$ cat src/rtl/alu_mon_pkg.sv
// Shared definitions for the ALU activity monitor.
//   - RESP_W       : width of the ALU response vector {result,carry,zero,overflow}
//   - OP_*         : ALU opcode encodings used by the golden model
//   - mon_state_e  : monitor FSM states
//   - popcount7()  : bit count of a response-vector difference
package alu_mon_pkg;

    localparam int RESP_W = 7;

    localparam logic [1:0] OP_ADD = 2'b00;
    localparam logic [1:0] OP_SUB = 2'b01;
    localparam logic [1:0] OP_AND = 2'b10;
    localparam logic [1:0] OP_OR  = 2'b11;

    typedef enum logic [1:0] {
        ST_IDLE = 2'b00,
        ST_RUN  = 2'b01,
        ST_DONE = 2'b10
    } mon_state_e;

    // Number of set bits in a 7-bit vector (Hamming weight).
    function automatic logic [2:0] popcount7(input logic [RESP_W-1:0] v);
        logic [2:0] cnt;
        cnt = 3'd0;
        for (int i = 0; i < RESP_W; i++) begin
            cnt = cnt + {2'b00, v[i]};
        end
        return cnt;
    endfunction

endpackage

$ cat src/rtl/alu_golden_model.sv
// Combinational reference 4-bit ALU.
// Ports:
//   a, b  : 4-bit operands
//   op    : opcode (ADD/SUB/AND/OR from alu_mon_pkg)
//   resp  : expected {result[3:0], carry, zero, overflow}
// SUB carry is the inverted borrow (1 = no borrow), produced as A + ~B + 1.
module alu_golden_model
    import alu_mon_pkg::*;
(
    input  logic [3:0]        a,
    input  logic [3:0]        b,
    input  logic [1:0]        op,
    output logic [RESP_W-1:0] resp
);

    logic [4:0] sum_s;
    logic [3:0] res_s;
    logic       carry_s;
    logic       ovf_s;

    // Reference ALU datapath.
    always_comb begin
        sum_s   = 5'd0;
        res_s   = 4'd0;
        carry_s = 1'b0;
        ovf_s   = 1'b0;
        case (op)
            OP_ADD: begin
                sum_s   = {1'b0, a} + {1'b0, b};
                res_s   = sum_s[3:0];
                carry_s = sum_s[4];
                ovf_s   = (a[3] == b[3]) && (sum_s[3] != a[3]);
            end
            OP_SUB: begin
                sum_s   = {1'b0, a} + {1'b0, ~b} + 5'd1;
                res_s   = sum_s[3:0];
                carry_s = sum_s[4];
                ovf_s   = (a[3] != b[3]) && (sum_s[3] != a[3]);
            end
            OP_AND: begin
                res_s = a & b;
            end
            OP_OR: begin
                res_s = a | b;
            end
            default: begin
                res_s = 4'd0;
            end
        endcase
    end

    assign resp = {res_s, carry_s, (res_s == 4'd0), ovf_s};

endmodule

$ cat src/rtl/alu_activity_monitor.sv
// Captures a window of WINDOW accepted ALU samples, accumulating the Hamming
// distance between consecutive response vectors and (optionally) counting
// responses that disagree with a golden model. At the end of the window a
// one-cycle done pulse is issued together with a held anomaly verdict.
// Ports:
//   clk, rst_n            : clock, async active-low reset
//   start                 : begin a window (only honoured in IDLE)
//   sample_valid          : sample A/B/op and the response this cycle (RUN only)
//   A, B, op              : ALU stimulus
//   result, carry, zero, overflow : ALU response under test
//   busy, done            : RUN indicator, end-of-window pulse
//   toggle_count          : saturating toggle accumulator
//   mismatch_count        : saturating golden-compare failure count
//   first_mismatch_vec/_valid : {A,B,op} of the first failing sample
//   anomaly               : window verdict, held until the next start
// Build option: ALU_MON_GOLDEN_EN enables the golden comparison; without it the
// mismatch outputs stay 0 and anomaly reflects the toggle threshold only.
module alu_activity_monitor
    import alu_mon_pkg::*;
#(
    parameter int unsigned  WINDOW        = 1024,
    parameter logic [15:0]  TOGGLE_THRESH = 16'd2000
) (
    input  logic        clk,
    input  logic        rst_n,
    input  logic        start,
    input  logic        sample_valid,
    input  logic [3:0]  A,
    input  logic [3:0]  B,
    input  logic [1:0]  op,
    input  logic [3:0]  result,
    input  logic        carry,
    input  logic        zero,
    input  logic        overflow,
    output logic        busy,
    output logic        done,
    output logic [15:0] toggle_count,
    output logic [11:0] mismatch_count,
    output logic [9:0]  first_mismatch_vec,
    output logic        first_mismatch_valid,
    output logic        anomaly
);

    localparam logic [15:0] WINDOW_M1 = 16'(WINDOW - 1);

    mon_state_e         state_r;
    logic               busy_r;
    logic               done_r;
    logic [15:0]        toggle_count_r;
    logic [11:0]        mismatch_count_r;
    logic [9:0]         fm_vec_r;
    logic               fm_valid_r;
    logic               anomaly_r;
    logic [15:0]        sample_cnt_r;
    logic [RESP_W-1:0]  prev_vec_r;

    logic [RESP_W-1:0]  resp_s;
    logic [RESP_W-1:0]  golden_s;
    logic               mismatch_s;
    logic [16:0]        toggle_sum_s;
    logic [15:0]        toggle_next_s;
    logic [11:0]        mismatch_next_s;

    assign resp_s = {result, carry, zero, overflow};

    alu_golden_model u_golden (
        .a    (A),
        .b    (B),
        .op   (op),
        .resp (golden_s)
    );

`ifdef ALU_MON_GOLDEN_EN
    assign mismatch_s = (golden_s != resp_s);
`else
    logic unused_golden_s;
    assign unused_golden_s = ^golden_s;
    assign mismatch_s      = 1'b0;
`endif

    // Next values of the saturating accumulators for an accepted sample.
    always_comb begin
        toggle_sum_s    = {1'b0, toggle_count_r} + {14'd0, popcount7(resp_s ^ prev_vec_r)};
        toggle_next_s   = toggle_count_r;
        mismatch_next_s = mismatch_count_r;
        // The first sample of a window has no predecessor to toggle against.
        if (sample_cnt_r == 16'd0) begin
            toggle_next_s = toggle_count_r;
        end else if (toggle_sum_s[16]) begin
            toggle_next_s = 16'hFFFF;
        end else begin
            toggle_next_s = toggle_sum_s[15:0];
        end
        if (!mismatch_s) begin
            mismatch_next_s = mismatch_count_r;
        end else if (mismatch_count_r == 12'hFFF) begin
            mismatch_next_s = 12'hFFF;
        end else begin
            mismatch_next_s = mismatch_count_r + 12'd1;
        end
    end

    // Monitor FSM with all outputs registered.
    always_ff @(posedge clk or negedge rst_n) begin
        if (!rst_n) begin
            state_r          <= ST_IDLE;
            busy_r           <= 1'b0;
            done_r           <= 1'b0;
            toggle_count_r   <= 16'd0;
            mismatch_count_r <= 12'd0;
            fm_vec_r         <= 10'd0;
            fm_valid_r       <= 1'b0;
            anomaly_r        <= 1'b0;
            sample_cnt_r     <= 16'd0;
            prev_vec_r       <= {RESP_W{1'b0}};
        end else begin
            done_r <= 1'b0;
            case (state_r)
                ST_IDLE: begin
                    if (start) begin
                        state_r          <= ST_RUN;
                        busy_r           <= 1'b1;
                        toggle_count_r   <= 16'd0;
                        mismatch_count_r <= 12'd0;
                        fm_valid_r       <= 1'b0;
                        anomaly_r        <= 1'b0;
                        sample_cnt_r     <= 16'd0;
                    end else begin
                        state_r <= ST_IDLE;
                    end
                end
                ST_RUN: begin
                    if (sample_valid) begin
                        toggle_count_r   <= toggle_next_s;
                        mismatch_count_r <= mismatch_next_s;
                        prev_vec_r       <= resp_s;
                        sample_cnt_r     <= sample_cnt_r + 16'd1;
                        if (mismatch_s && !fm_valid_r) begin
                            fm_vec_r   <= {A, B, op};
                            fm_valid_r <= 1'b1;
                        end else begin
                            fm_valid_r <= fm_valid_r;
                        end
                        // The sample that completes the window is fully counted above.
                        if (sample_cnt_r == WINDOW_M1) begin
                            state_r <= ST_DONE;
                            busy_r  <= 1'b0;
                        end else begin
                            state_r <= ST_RUN;
                        end
                    end else begin
                        state_r <= ST_RUN;
                    end
                end
                ST_DONE: begin
                    state_r   <= ST_IDLE;
                    done_r    <= 1'b1;
                    anomaly_r <= (mismatch_count_r != 12'd0) || (toggle_count_r > TOGGLE_THRESH);
                end
                default: begin
                    state_r <= ST_IDLE;
                    busy_r  <= 1'b0;
                end
            endcase
        end
    end

    assign busy                 = busy_r;
    assign done                 = done_r;
    assign toggle_count         = toggle_count_r;
    assign mismatch_count       = mismatch_count_r;
    assign first_mismatch_vec   = fm_vec_r;
    assign first_mismatch_valid = fm_valid_r;
    assign anomaly              = anomaly_r;

endmodule

$ cat config.mk
export PLATFORM = asap7
export DESIGN_NAME = alu_activity_monitor
export DESIGN_NICKNAME = d
export VERILOG_FILES = /design/src/rtl/alu_mon_pkg.sv /design/src/rtl/alu_golden_model.sv /design/src/rtl/alu_activity_monitor.sv
export SDC_FILE = /design/constraint.sdc
export NUM_CORES = 1
export LEC_CHECK = 0
export ABC_AREA = 1
export BUFFER_PORTS_ARGS = -buffer_cell BUFx2_ASAP7_75t_R
export CORE_UTILIZATION = 45
export CORNER = BC
export DETAILED_ROUTE_END_ITERATION = 16
export GPL_ROUTABILITY_DRIVEN = 0
export PLACE_DENSITY = 0.75
export SLEW_MARGIN = 15
export SYNTH_ARGS = -nofsm -noshare
export SYNTH_HDL_FRONTEND = slang
export SYNTH_HIERARCHICAL = 1
export SYNTH_MINIMUM_KEEP_SIZE = 0
export SYNTH_SLANG_ARGS = --single-unit
$ cat constraint.sdc
# times in ps, capacitances in fF
create_clock -name clk -period 1070 [get_ports clk]
set_clock_uncertainty 5 [all_clocks]
set_input_delay 267.5 -clock clk [delete_from_list [all_inputs] [get_ports clk]]
set_output_delay 267.5 -clock clk [all_outputs]
set_load 1 [all_outputs]
* After elaboration in Yosys (flattened, before gate mapping)
Cells that the tools add are included.
** Cells by class
- Add/subtract/negate cells :: 8
- Multiplexer cells :: 18
- Eq/ne operators :: 7
- Reductions and logical operators :: 9
- Bitwise gates (word level) :: 2
- Magnitude comparators :: 1
** Operators by type and width (count)
- $mux 16 :: 5
- $pmux 16 s2 :: 2
- $add 16x3->17 :: 1
- $add 16x1->16 const B :: 1
- $eq 16x10->1 const B :: 1
- $gt 16x11->1 const B :: 1
- $logic_not 16->1 :: 1
- $add 3x1->3 :: 4
- $ne 2x2->1 const B :: 4
- $reduce_and 4->1 :: 2
- $xor 7x7->7 :: 1
- $mux 1 :: 6
- $mux 2 :: 2
- $pmux 2 s2 :: 1
- $reduce_and 2->1 :: 2
- $reduce_bool 2->1 :: 2
- $add 2x1->3 :: 1
- $pmux 1 s3 :: 1
- $reduce_and 3->1 :: 1
- $add 1x1->2 :: 1
- $eq 2x1->1 const B :: 1
- $eq 2x2->1 const B :: 1
- $logic_not 2->1 :: 1
- $pmux 1 s2 :: 1
- $not 1->1 :: 1
** Storage, ports and cells
- Output and inout bits :: 42
- Flip-flop bits (word level) :: 44
- Word-level logic and storage cells :: 52

* Longest topological paths before layout
Gate-level depths: netlist of run 1.
- Word-level depth :: 12
- Mapped depth :: 15

* Least setup slack after synthesis of run 1
No wires, ideal clock.
- Path type :: in2reg
- Start point :: input overflow
- End point :: register toggle_count_r[9] (netlist: toggle_count[9])
- Stages on the path :: 15
- Data required time :: 1049.6 ps
- Path buffers :: 0
- Library setup time :: 15.4 ps
- Data arrival time :: 658.0 ps
- Setup slack :: 391.6 ps
- Cells stage by stage :: XOR2x2 > FAx1 > INVx1 > FAx1 > INVx1 > FAx1 > NAND2x1 > FAx1 > NAND2x1 > OAI21x1 > NAND2x2 > INVx1 > NAND2x1 > AOI21x1 > OAI21x1
** Between the ends
- Cells in the longest elaborated chain, start to end :: 12
** Ends and longest elaborated chain
- start, declared :: line alu_activity_monitor.sv:34 : input logic overflow,
- $xor 7x7->7 :: line alu_activity_monitor.sv:83 : toggle_sum_s = {1'b0, toggle_count_r} + {14'd0, popcount7(resp_s ^ prev_vec_r)};
- $add 1x1->2 :: line alu_mon_pkg.sv:26 : cnt = cnt + {2'b00, v[i]};
- $add 2x1->3 :: line alu_mon_pkg.sv:26
- $add 3x1->3 (4 in a row) :: line alu_mon_pkg.sv:26
- $add 16x3->17 :: line alu_activity_monitor.sv:83
- $mux 16 :: line alu_activity_monitor.sv:89 : end else if (toggle_sum_s[16]) begin
- $mux 16 :: line alu_activity_monitor.sv:87 : if (sample_cnt_r == 16'd0) begin
- $mux 16 :: line alu_activity_monitor.sv:133 : if (sample_valid) begin
- $pmux 16 s2 :: line alu_activity_monitor.sv:118 : case (state_r)
- end signal, assigned :: line alu_activity_monitor.sv:134 : toggle_count_r <= toggle_next_s;
- end, declared :: line alu_activity_monitor.sv:49 : logic [15:0] toggle_count_r;
Every way passes these cells. The select of a mux whose other input is x is not followed.
A chain may end at the register's enable or synchronous reset.

* Final worst setup path of run 1
- Start point :: input overflow
- End point :: register toggle_count_r[2] (netlist: toggle_count[2])
Same word-level chain as after synthesis.

==> results.md, run 1 <==
- Status: completed
- WS Path Type: in2reg
- Share of cells above drive strength 1: approximately 16%
- Final Max Tran Viols: 0
- Normalized max-slew margin: 50.1%
- Initial core utilization: 46.4%
- Global-route wire length before repair: 1.38 mm
- Clk pin slew, worst setup/hold paths: between 30 and 40 ps
- Final setup fails: 0
- Area share of and/or/nand/nor cells after synthesis: 27.8%
- Final WL: 811 um
- Sequential share of the synthesized area: 35.2%
- Setup TNS: 0 ps
- Root buf cell: BUFx2
- Worst vdd ir: 2.46 mV
- Die area: 150 um2
- Number of I/O pins: 63
- Die height: 12.3 um
- Post-DP HPWL: 641 um
- Cell variety after synth: 34
- HP Start: toggle_count[7]$_DFFE_PN0P_
- Period minus WS final: a little under 700 ps
- Ant diodes: 0
- Commonest non-fill, non-tap cells in the layout: INVx1 (54), NAND2x1 (44), DFFASRHQNx1 (44), TIEHIx1 (44)
- MaxCap Viol Count: 0
- Die X-Extent: between 10 and 15 um
- Total gr overflow: 0
- Post-DP Area: 51.8 um2
- Hold Buf Count CTS: 0
- Core Region: 102 um2
- Most common cell after layout, fill and taps aside: INVx1
- H-tree levels: 2
- Post_cts resized: 0
- CTS tree: done
- Drt first pass iters: 2
- Port buffer count: 29
- Reg2reg start: prev_vec_r[0]$_DFFE_PN0P_
- Leak: 26.6 nW
- Worst-path fanout max: 14
- Mapped Avg Cell Area: 0.128 um2
- Via Count: 3140
- Number of setup buffers added after CTS: 0
- Fraction of the mapped netlist area in adder cells: around 1.7%
- CP Launch Point: overflow
- Max Root-Sink Buffers: 2
- Yosys warns: 32
- Row cnt: 37
- Clock insertion delay at the later pin of the skew report: 42 ps
- Slew @ Worst Pin: 160 ps
- Num CTS Buffers: 5
- Fin. Hold Viols: 0
- CP Launch Type: input pin
- Largest net degree at the start of global routing: 45
- Drt drc: 0
- NumNets Final: 463
- Fmax: around 1500 MHz
- PD cells: 5570 nW/um2
- WL/cell: ~1.6 um
- Drt initial violations: 72
- Period utilization: 64.4%
- Vias in the first global route: 3068
- Endpoint class of the critical path: register
- Cell count after synthesis: 370
- Syn-to-layout area delta: 10.8%
- Compound-Gate Fraction of Synth Area: 18.1%
- RSZ-0062 raised after global routing: no
- Fin area: about 52 um2
- Largest family of logic cells by synthesized area: simple AND/OR/NAND/NOR gates
- Worst hold path class: reg2reg
- Worst path required time: 1100 ps
- Via/cell ratio: between 6 and 7
- All-Layer GR Usage: 6.87%
- Synthesis-stage register bit count: 44
- Final ANT Viol Nets: 0
- # fillers: between 500 and 600
- Xor/xnor share of the synthesized area: 5.76%
- Post-synthesis instance area: 47.3 um2
- Clk sinks: 44
- CP Data Arrival Time: 719 ps
-- Yosys cell counts --
master       number  area, um2
INVx1            54       2.36
DFFASRHQNx1      44       16.7
NAND2x1          44       3.85
OAI21x1          35       4.08
NOR2x1           33       2.89
BUFx2            30       2.19
AND3x1           25       2.19
AOI21x1          19       2.22
AO21x1           17       1.49
XOR2x2           15       2.41
NOR3x1            7       1.12
NAND3x1           6      0.962
AND2x2            5      0.437
AND4x1            5      0.510
FAx1              4      0.816
INVx2             3      0.175
OA21x2            3      0.306
AND5x1            2      0.233
NAND2x2           2      0.292
NOR2x2            2      0.292
XNOR2x2           2      0.321
AO32x1            1      0.117
AOI221x1          1      0.204
AOI22x1           1      0.146
BUFx12f           1      0.262
BUFx3             1     0.0875
BUFx6f            1      0.146
INVx4             1     0.0875
OR2x2             1     0.0875
OR3x1             1     0.0875
OR4x1             1      0.102
OR5x1             1      0.117
TIEHIx1           1     0.0437
TIELOx1           1     0.0437
-- flip-flops by register name, summed over array words and instances, names as in the netlist --
name          flops
done              1
prev_vec_r        7
state_r           2
anomaly           1
busy              1
sample_cnt_r     16
toggle_count     16
-- layout make-up --
| class | instances | area (um2) | area share, % |
|---|---|---|---|
| repair buffers | 29 | 2.11 | 4.03 |
| well taps | 74 | 2.16 | 4.11 |
| clock buffers | 7 | 0.612 | 1.17 |
| tie cells | 67 | 2.93 | 5.58 |
| multi-input cells | 233 | 25.3 | 48.2 |
| inverters | 58 | 2.62 | 5.00 |
| flip-flops and latches | 44 | 16.7 | 31.8 |
| clock inverters | 1 | 0.0875 | 0.167 |
-- path summary, 6_finish.rpt --
path | depth (start not counted) | slack (ps) | to
hold / removal | 1 | 34 | toggle_count[7]$_DFFE_PN0P_
setup reg to reg | 14 | 570 | toggle_count[2]$_DFFE_PN0P_
setup / recovery | 15 | 381 | toggle_count[2]$_DFFE_PN0P_
hold reg to reg | 1 | 34 | toggle_count[7]$_DFFE_PN0P_
min in group asynchronous | 1 | 240 | toggle_count[5]$_DFFE_PN0P_
max in group asynchronous | 1 | 778 | sample_cnt_r[1]$_DFFE_PN0P_
-- logic make-up (layout without fill, tap and decap cells) --
logic type / Yosys count / after routing
simple gates: 135 / 135
buf+inv: 91 / 95
compound gates: 77 / 77
flops: 44 / 44
xor+xnor: 17 / 17
fa+ha+maj: 4 / 4
other cells: 2 / 67
-- worst max-delay path, cell delays in order --
cell     delay (ps)
BUFx2            12
XOR2x2           26
FAx1             60
INVx1            14
FAx1             46
INVx1            14
FAx1             60
NAND2x1          35
FAx1             33
NAND2x1          20
OAI21x1          30
NAND2x2          29
NOR2x2           36
OAI21x1          21
OAI21x1          10
-- layer usage --
| metal | routed length (um) | global-route usage [%] | part of all wire [%] | vias up |
|---|---|---|---|---|
| M7 | 0 | 0 | 0 | - |
| M6 | 0 | 0 | 0 | 0 |
| M5 | 30 | 1.77 | 3.7 | 0 |
| M4 | 62 | 1.68 | 7.6 | 39 |
| M3 | 414 | 14.4 | 51 | 150 |
| M2 | 304 | 15.5 | 37 | 1731 |
| M1 | - | - | - | 1220 |
-- power breakdown --
group / internal, mW / leakage (nW) / switching (mW)
clock network: 0.0124 / 0.478 / 0.0206
registers: 0.0674 / 5.02 / 0.0180
logic: 0.0746 / 21.1 / 0.0995
total: 0.154 / 26.6 / 0.138
-- stage by stage --
| step | util, % | total power [mW] | setup WS, ps | hold slack [ps] | cells |
|---|---|---|---|---|---|
| after CTS | 51.5 | 0.294 | 380 | 33.8 | 513 |
| final | 51.5 | 0.292 | 381 | 33.6 | 513 |
| after detailed placement | 50.8 | 0.262 | 337 | 33.2 | 505 |
| after floorplan | - | 0.247 | 392 | 31.9 | 435 |
| after global placement | 50.8 | 0.259 | 341 | 33.0 | 505 |
| after global routing | 51.5 | 0.305 | 355 | 35.3 | 513 |
Note: power is estimated with default switching activity, not from simulation.
==> run 2: changes to the inputs <==
Settings changed: ABC_AREA 1 to 0.
Clock period 1070 ps to 690 ps, I/O delays scaled along.
==> run 2 against run 1 <==
Setup slack worse by 300 ps. Clock-buffer cell count stayed put. Non-clock buffer count is 1 higher. Wire length is 6.7% lower. Critical path depth stayed put. First-iteration DRC count is 28% lower.
==> results.md, run 2 <==
- Worst Slack Setup Final: ~83 ps
- CTS tree: done
- Top-area cell type share of the netlist area: 39.3%
- Fmax: 1650 MHz
- Cell chain of the critical path: BUFx2 > XOR2x2 > FAx1 > INVx1 > FAx1 > INVx1 > FAx1 > NAND2x1 > FAx1 > INVx1 > AO221x1 > AOI211x1 > AND3x1 > OA211x2 > AO21x1
- Cell count after synthesis: between 300 and 400
- Period minus WS final: slightly above 600 ps
- All-Layer GR Usage: under 10%
- CP Launch Type: input pin
- Cell variety after synth: 38
- Die area: between 100 and 150 um2
- Max Root-Sink Buffers: 2
- H-tree levels: 2
- Commonest cells in the netlist: DFFASRHQNx1 (44), BUFx2 (34), INVx1 (32)
- Vias in the first global route: between 2000 and 3000
- Drt initial violations: 52
- Post-synthesis instance area: 42.5 um2
- GR Util M4: 2.18%
- Cell count of the worst reg-to-reg path: 14
- Drt drc: 0
- Worst path required time: 713 ps
- GR Util M3: 13.6%
- M2 Routed Length: ~290 um
- Worst vdd ir: 2.93 mV
- Via/cell ratio: 6.44
- Clk pin slew, worst setup/hold paths: around 30 ps
- WS Path Type: in2reg
- Period utilization: slightly below 90%
- Die X-Extent: between 10 and 15 um
- DR WL M3: 369 um
- CP max-delay cell: FAx1
- Design Power: 413 uW
- Worst hold path class: reg2reg
- Layout Utilization: 52.0%
- Hold Buf Count CTS: 0
- Worst-path fanout max: 9
- Share of cells above drive strength 1: ~27%
- Critical path depth in cells: 15
- Commonest non-fill, non-tap cells in the layout: DFFASRHQNx1 (44), TIEHIx1 (44), BUFx2 (35), INVx1 (32), AO21x1 (29)
- Largest net degree at the start of global routing: 45
- Drt first pass iters: 4
- Crit-path leading delay family: adder cells
- Post_cts resized: 0
- Yosys warns: 32
- Final setup fails: 0
- Crit path largest cell delay: around 76 ps
- WHS Path Cells: 1
- Core Region: 91.3 um2
- Row cnt: 35
- Synthesis-stage register bit count: 44
- Die height: 11.7 um
- Post-DP HPWL: 557 um
- Final ANT Viol Nets: 0
- Clk sinks: 44
- Status: completed
- Final Max Tran Viols: 0
- RSZ-0062 raised after global routing: no
- Total gr overflow: 0
- Slew @ Worst Pin: 148 ps
- Endpoint class of the critical path: register
- NumNets Final: 400
- Placed Cells: 438
- Via Count: 2872
- Port buffer count: 29
- WL/cell: 1.70 um
- Most used cell, CP: FAx1
- Place WS: roughly 42 ps
- Mapped Avg Cell Area: 0.137 um2
- FFs w/ async S/R, synth: 100%
- Num CTS Buffers: 5
- Sequential share of the synthesized area: 39.3%
- Number of setup buffers added after CTS: 0
- Primary FF master, synth: DFFASRHQNx1
- Fin cells: 446
- Syn-to-layout area delta: 12.0%
- Final WL: around 760 um
- M4 Routed Length: 72 um
- WP buf/inv: 4
- Ant diodes: 0
- R2R Setup Slk: roughly 170 ps
- Setup TNS: 0 ps
- Synth area leaders: DFFASRHQNx1 (39%), AO21x1 (6.0%), BUFx2 (5.8%)
- MaxCap Viol Count: 0
- GRT M2 Usage: 15.4%
- PD cells: about 8700 nW/um2
- Count leader, synth: DFFASRHQNx1
- Leak: 23.0 nW
- Root buf cell: BUFx2
- Clock insertion delay at the later pin of the skew report: 41 ps
- Fin. Hold Viols: 0
- Yosys top cell by area: DFFASRHQNx1
- Normalized max-slew margin: 53.8%
- Number of I/O pins: between 60 and 70
- Initial core utilization: 46.5%
- Global-route wire length before repair: approximately 1.2 mm
- GR peak layer: M2
- CP Data Arrival Time: 630 ps
[run 2: path summary, 6_finish.rpt]
| kind | from | endpoint |
|---|---|---|
| min in group asynchronous | rst_n | toggle_count[13]$_DFFE_PN0P_ |
| hold / removal | toggle_count[7]$_DFFE_PN0P_ | toggle_count[7]$_DFFE_PN0P_ |
| setup / recovery | overflow | toggle_count[1]$_DFFE_PN0P_ |
| setup reg to reg | prev_vec_r[0]$_DFFE_PN0P_ | toggle_count[1]$_DFFE_PN0P_ |
| hold reg to reg | toggle_count[7]$_DFFE_PN0P_ | toggle_count[7]$_DFFE_PN0P_ |
| max in group asynchronous | rst_n | prev_vec_r[6]$_DFFE_PN0P_ |
[run 2: cells by family after synthesis]
group / share of synthesized area (%)
AOI/OAI and AO/OA: 19.4
xor gates and xnor gates: 7.55
adders and majority gates: 1.92
buffers and inverters: 9.68
DFF: 39.3
other: 0.206
and+or+nand+nor: 22.0
[run 2: where the power goes]
group	switching, mW	internal [mW]
logic	0.116	0.126
registers	0.0237	0.0955
clock network	0.0326	0.0192
total	0.172	0.241
[run 2: cell type report]
cell class / instances / area [um2]
Timing Repair Buffer: 30 / 2.20
Inverter: 32 / 1.40
Multi-Input combinational cell: 195 / 21.6
Tap cell: 70 / 2.04
Clock inverter: 1 / 0.0875
Sequential cell: 44 / 16.7
Tie cell: 67 / 2.93
Clock buffer: 7 / 0.612
Fill cell: 498 / 43.8
[run 2: routing by layer]
layer  vias to the layer above  part of all wire (%)
M5                           0                   4.0
M6                           0                     0
M2                        1578                    38
M1                        1094                     -
M4                          33                   9.5
M7                           -                     0
M3                         167                    49
[run 2: per-stage QoR]
step / hold slack, ps / area [um2]
after floorplan: 33.6 / 45.3
after global placement: 34.7 / 46.8
after detailed placement: 35.6 / 46.8
after CTS: 35.8 / 47.5
after global routing: 36.6 / 47.5
final: 35.8 / 47.5
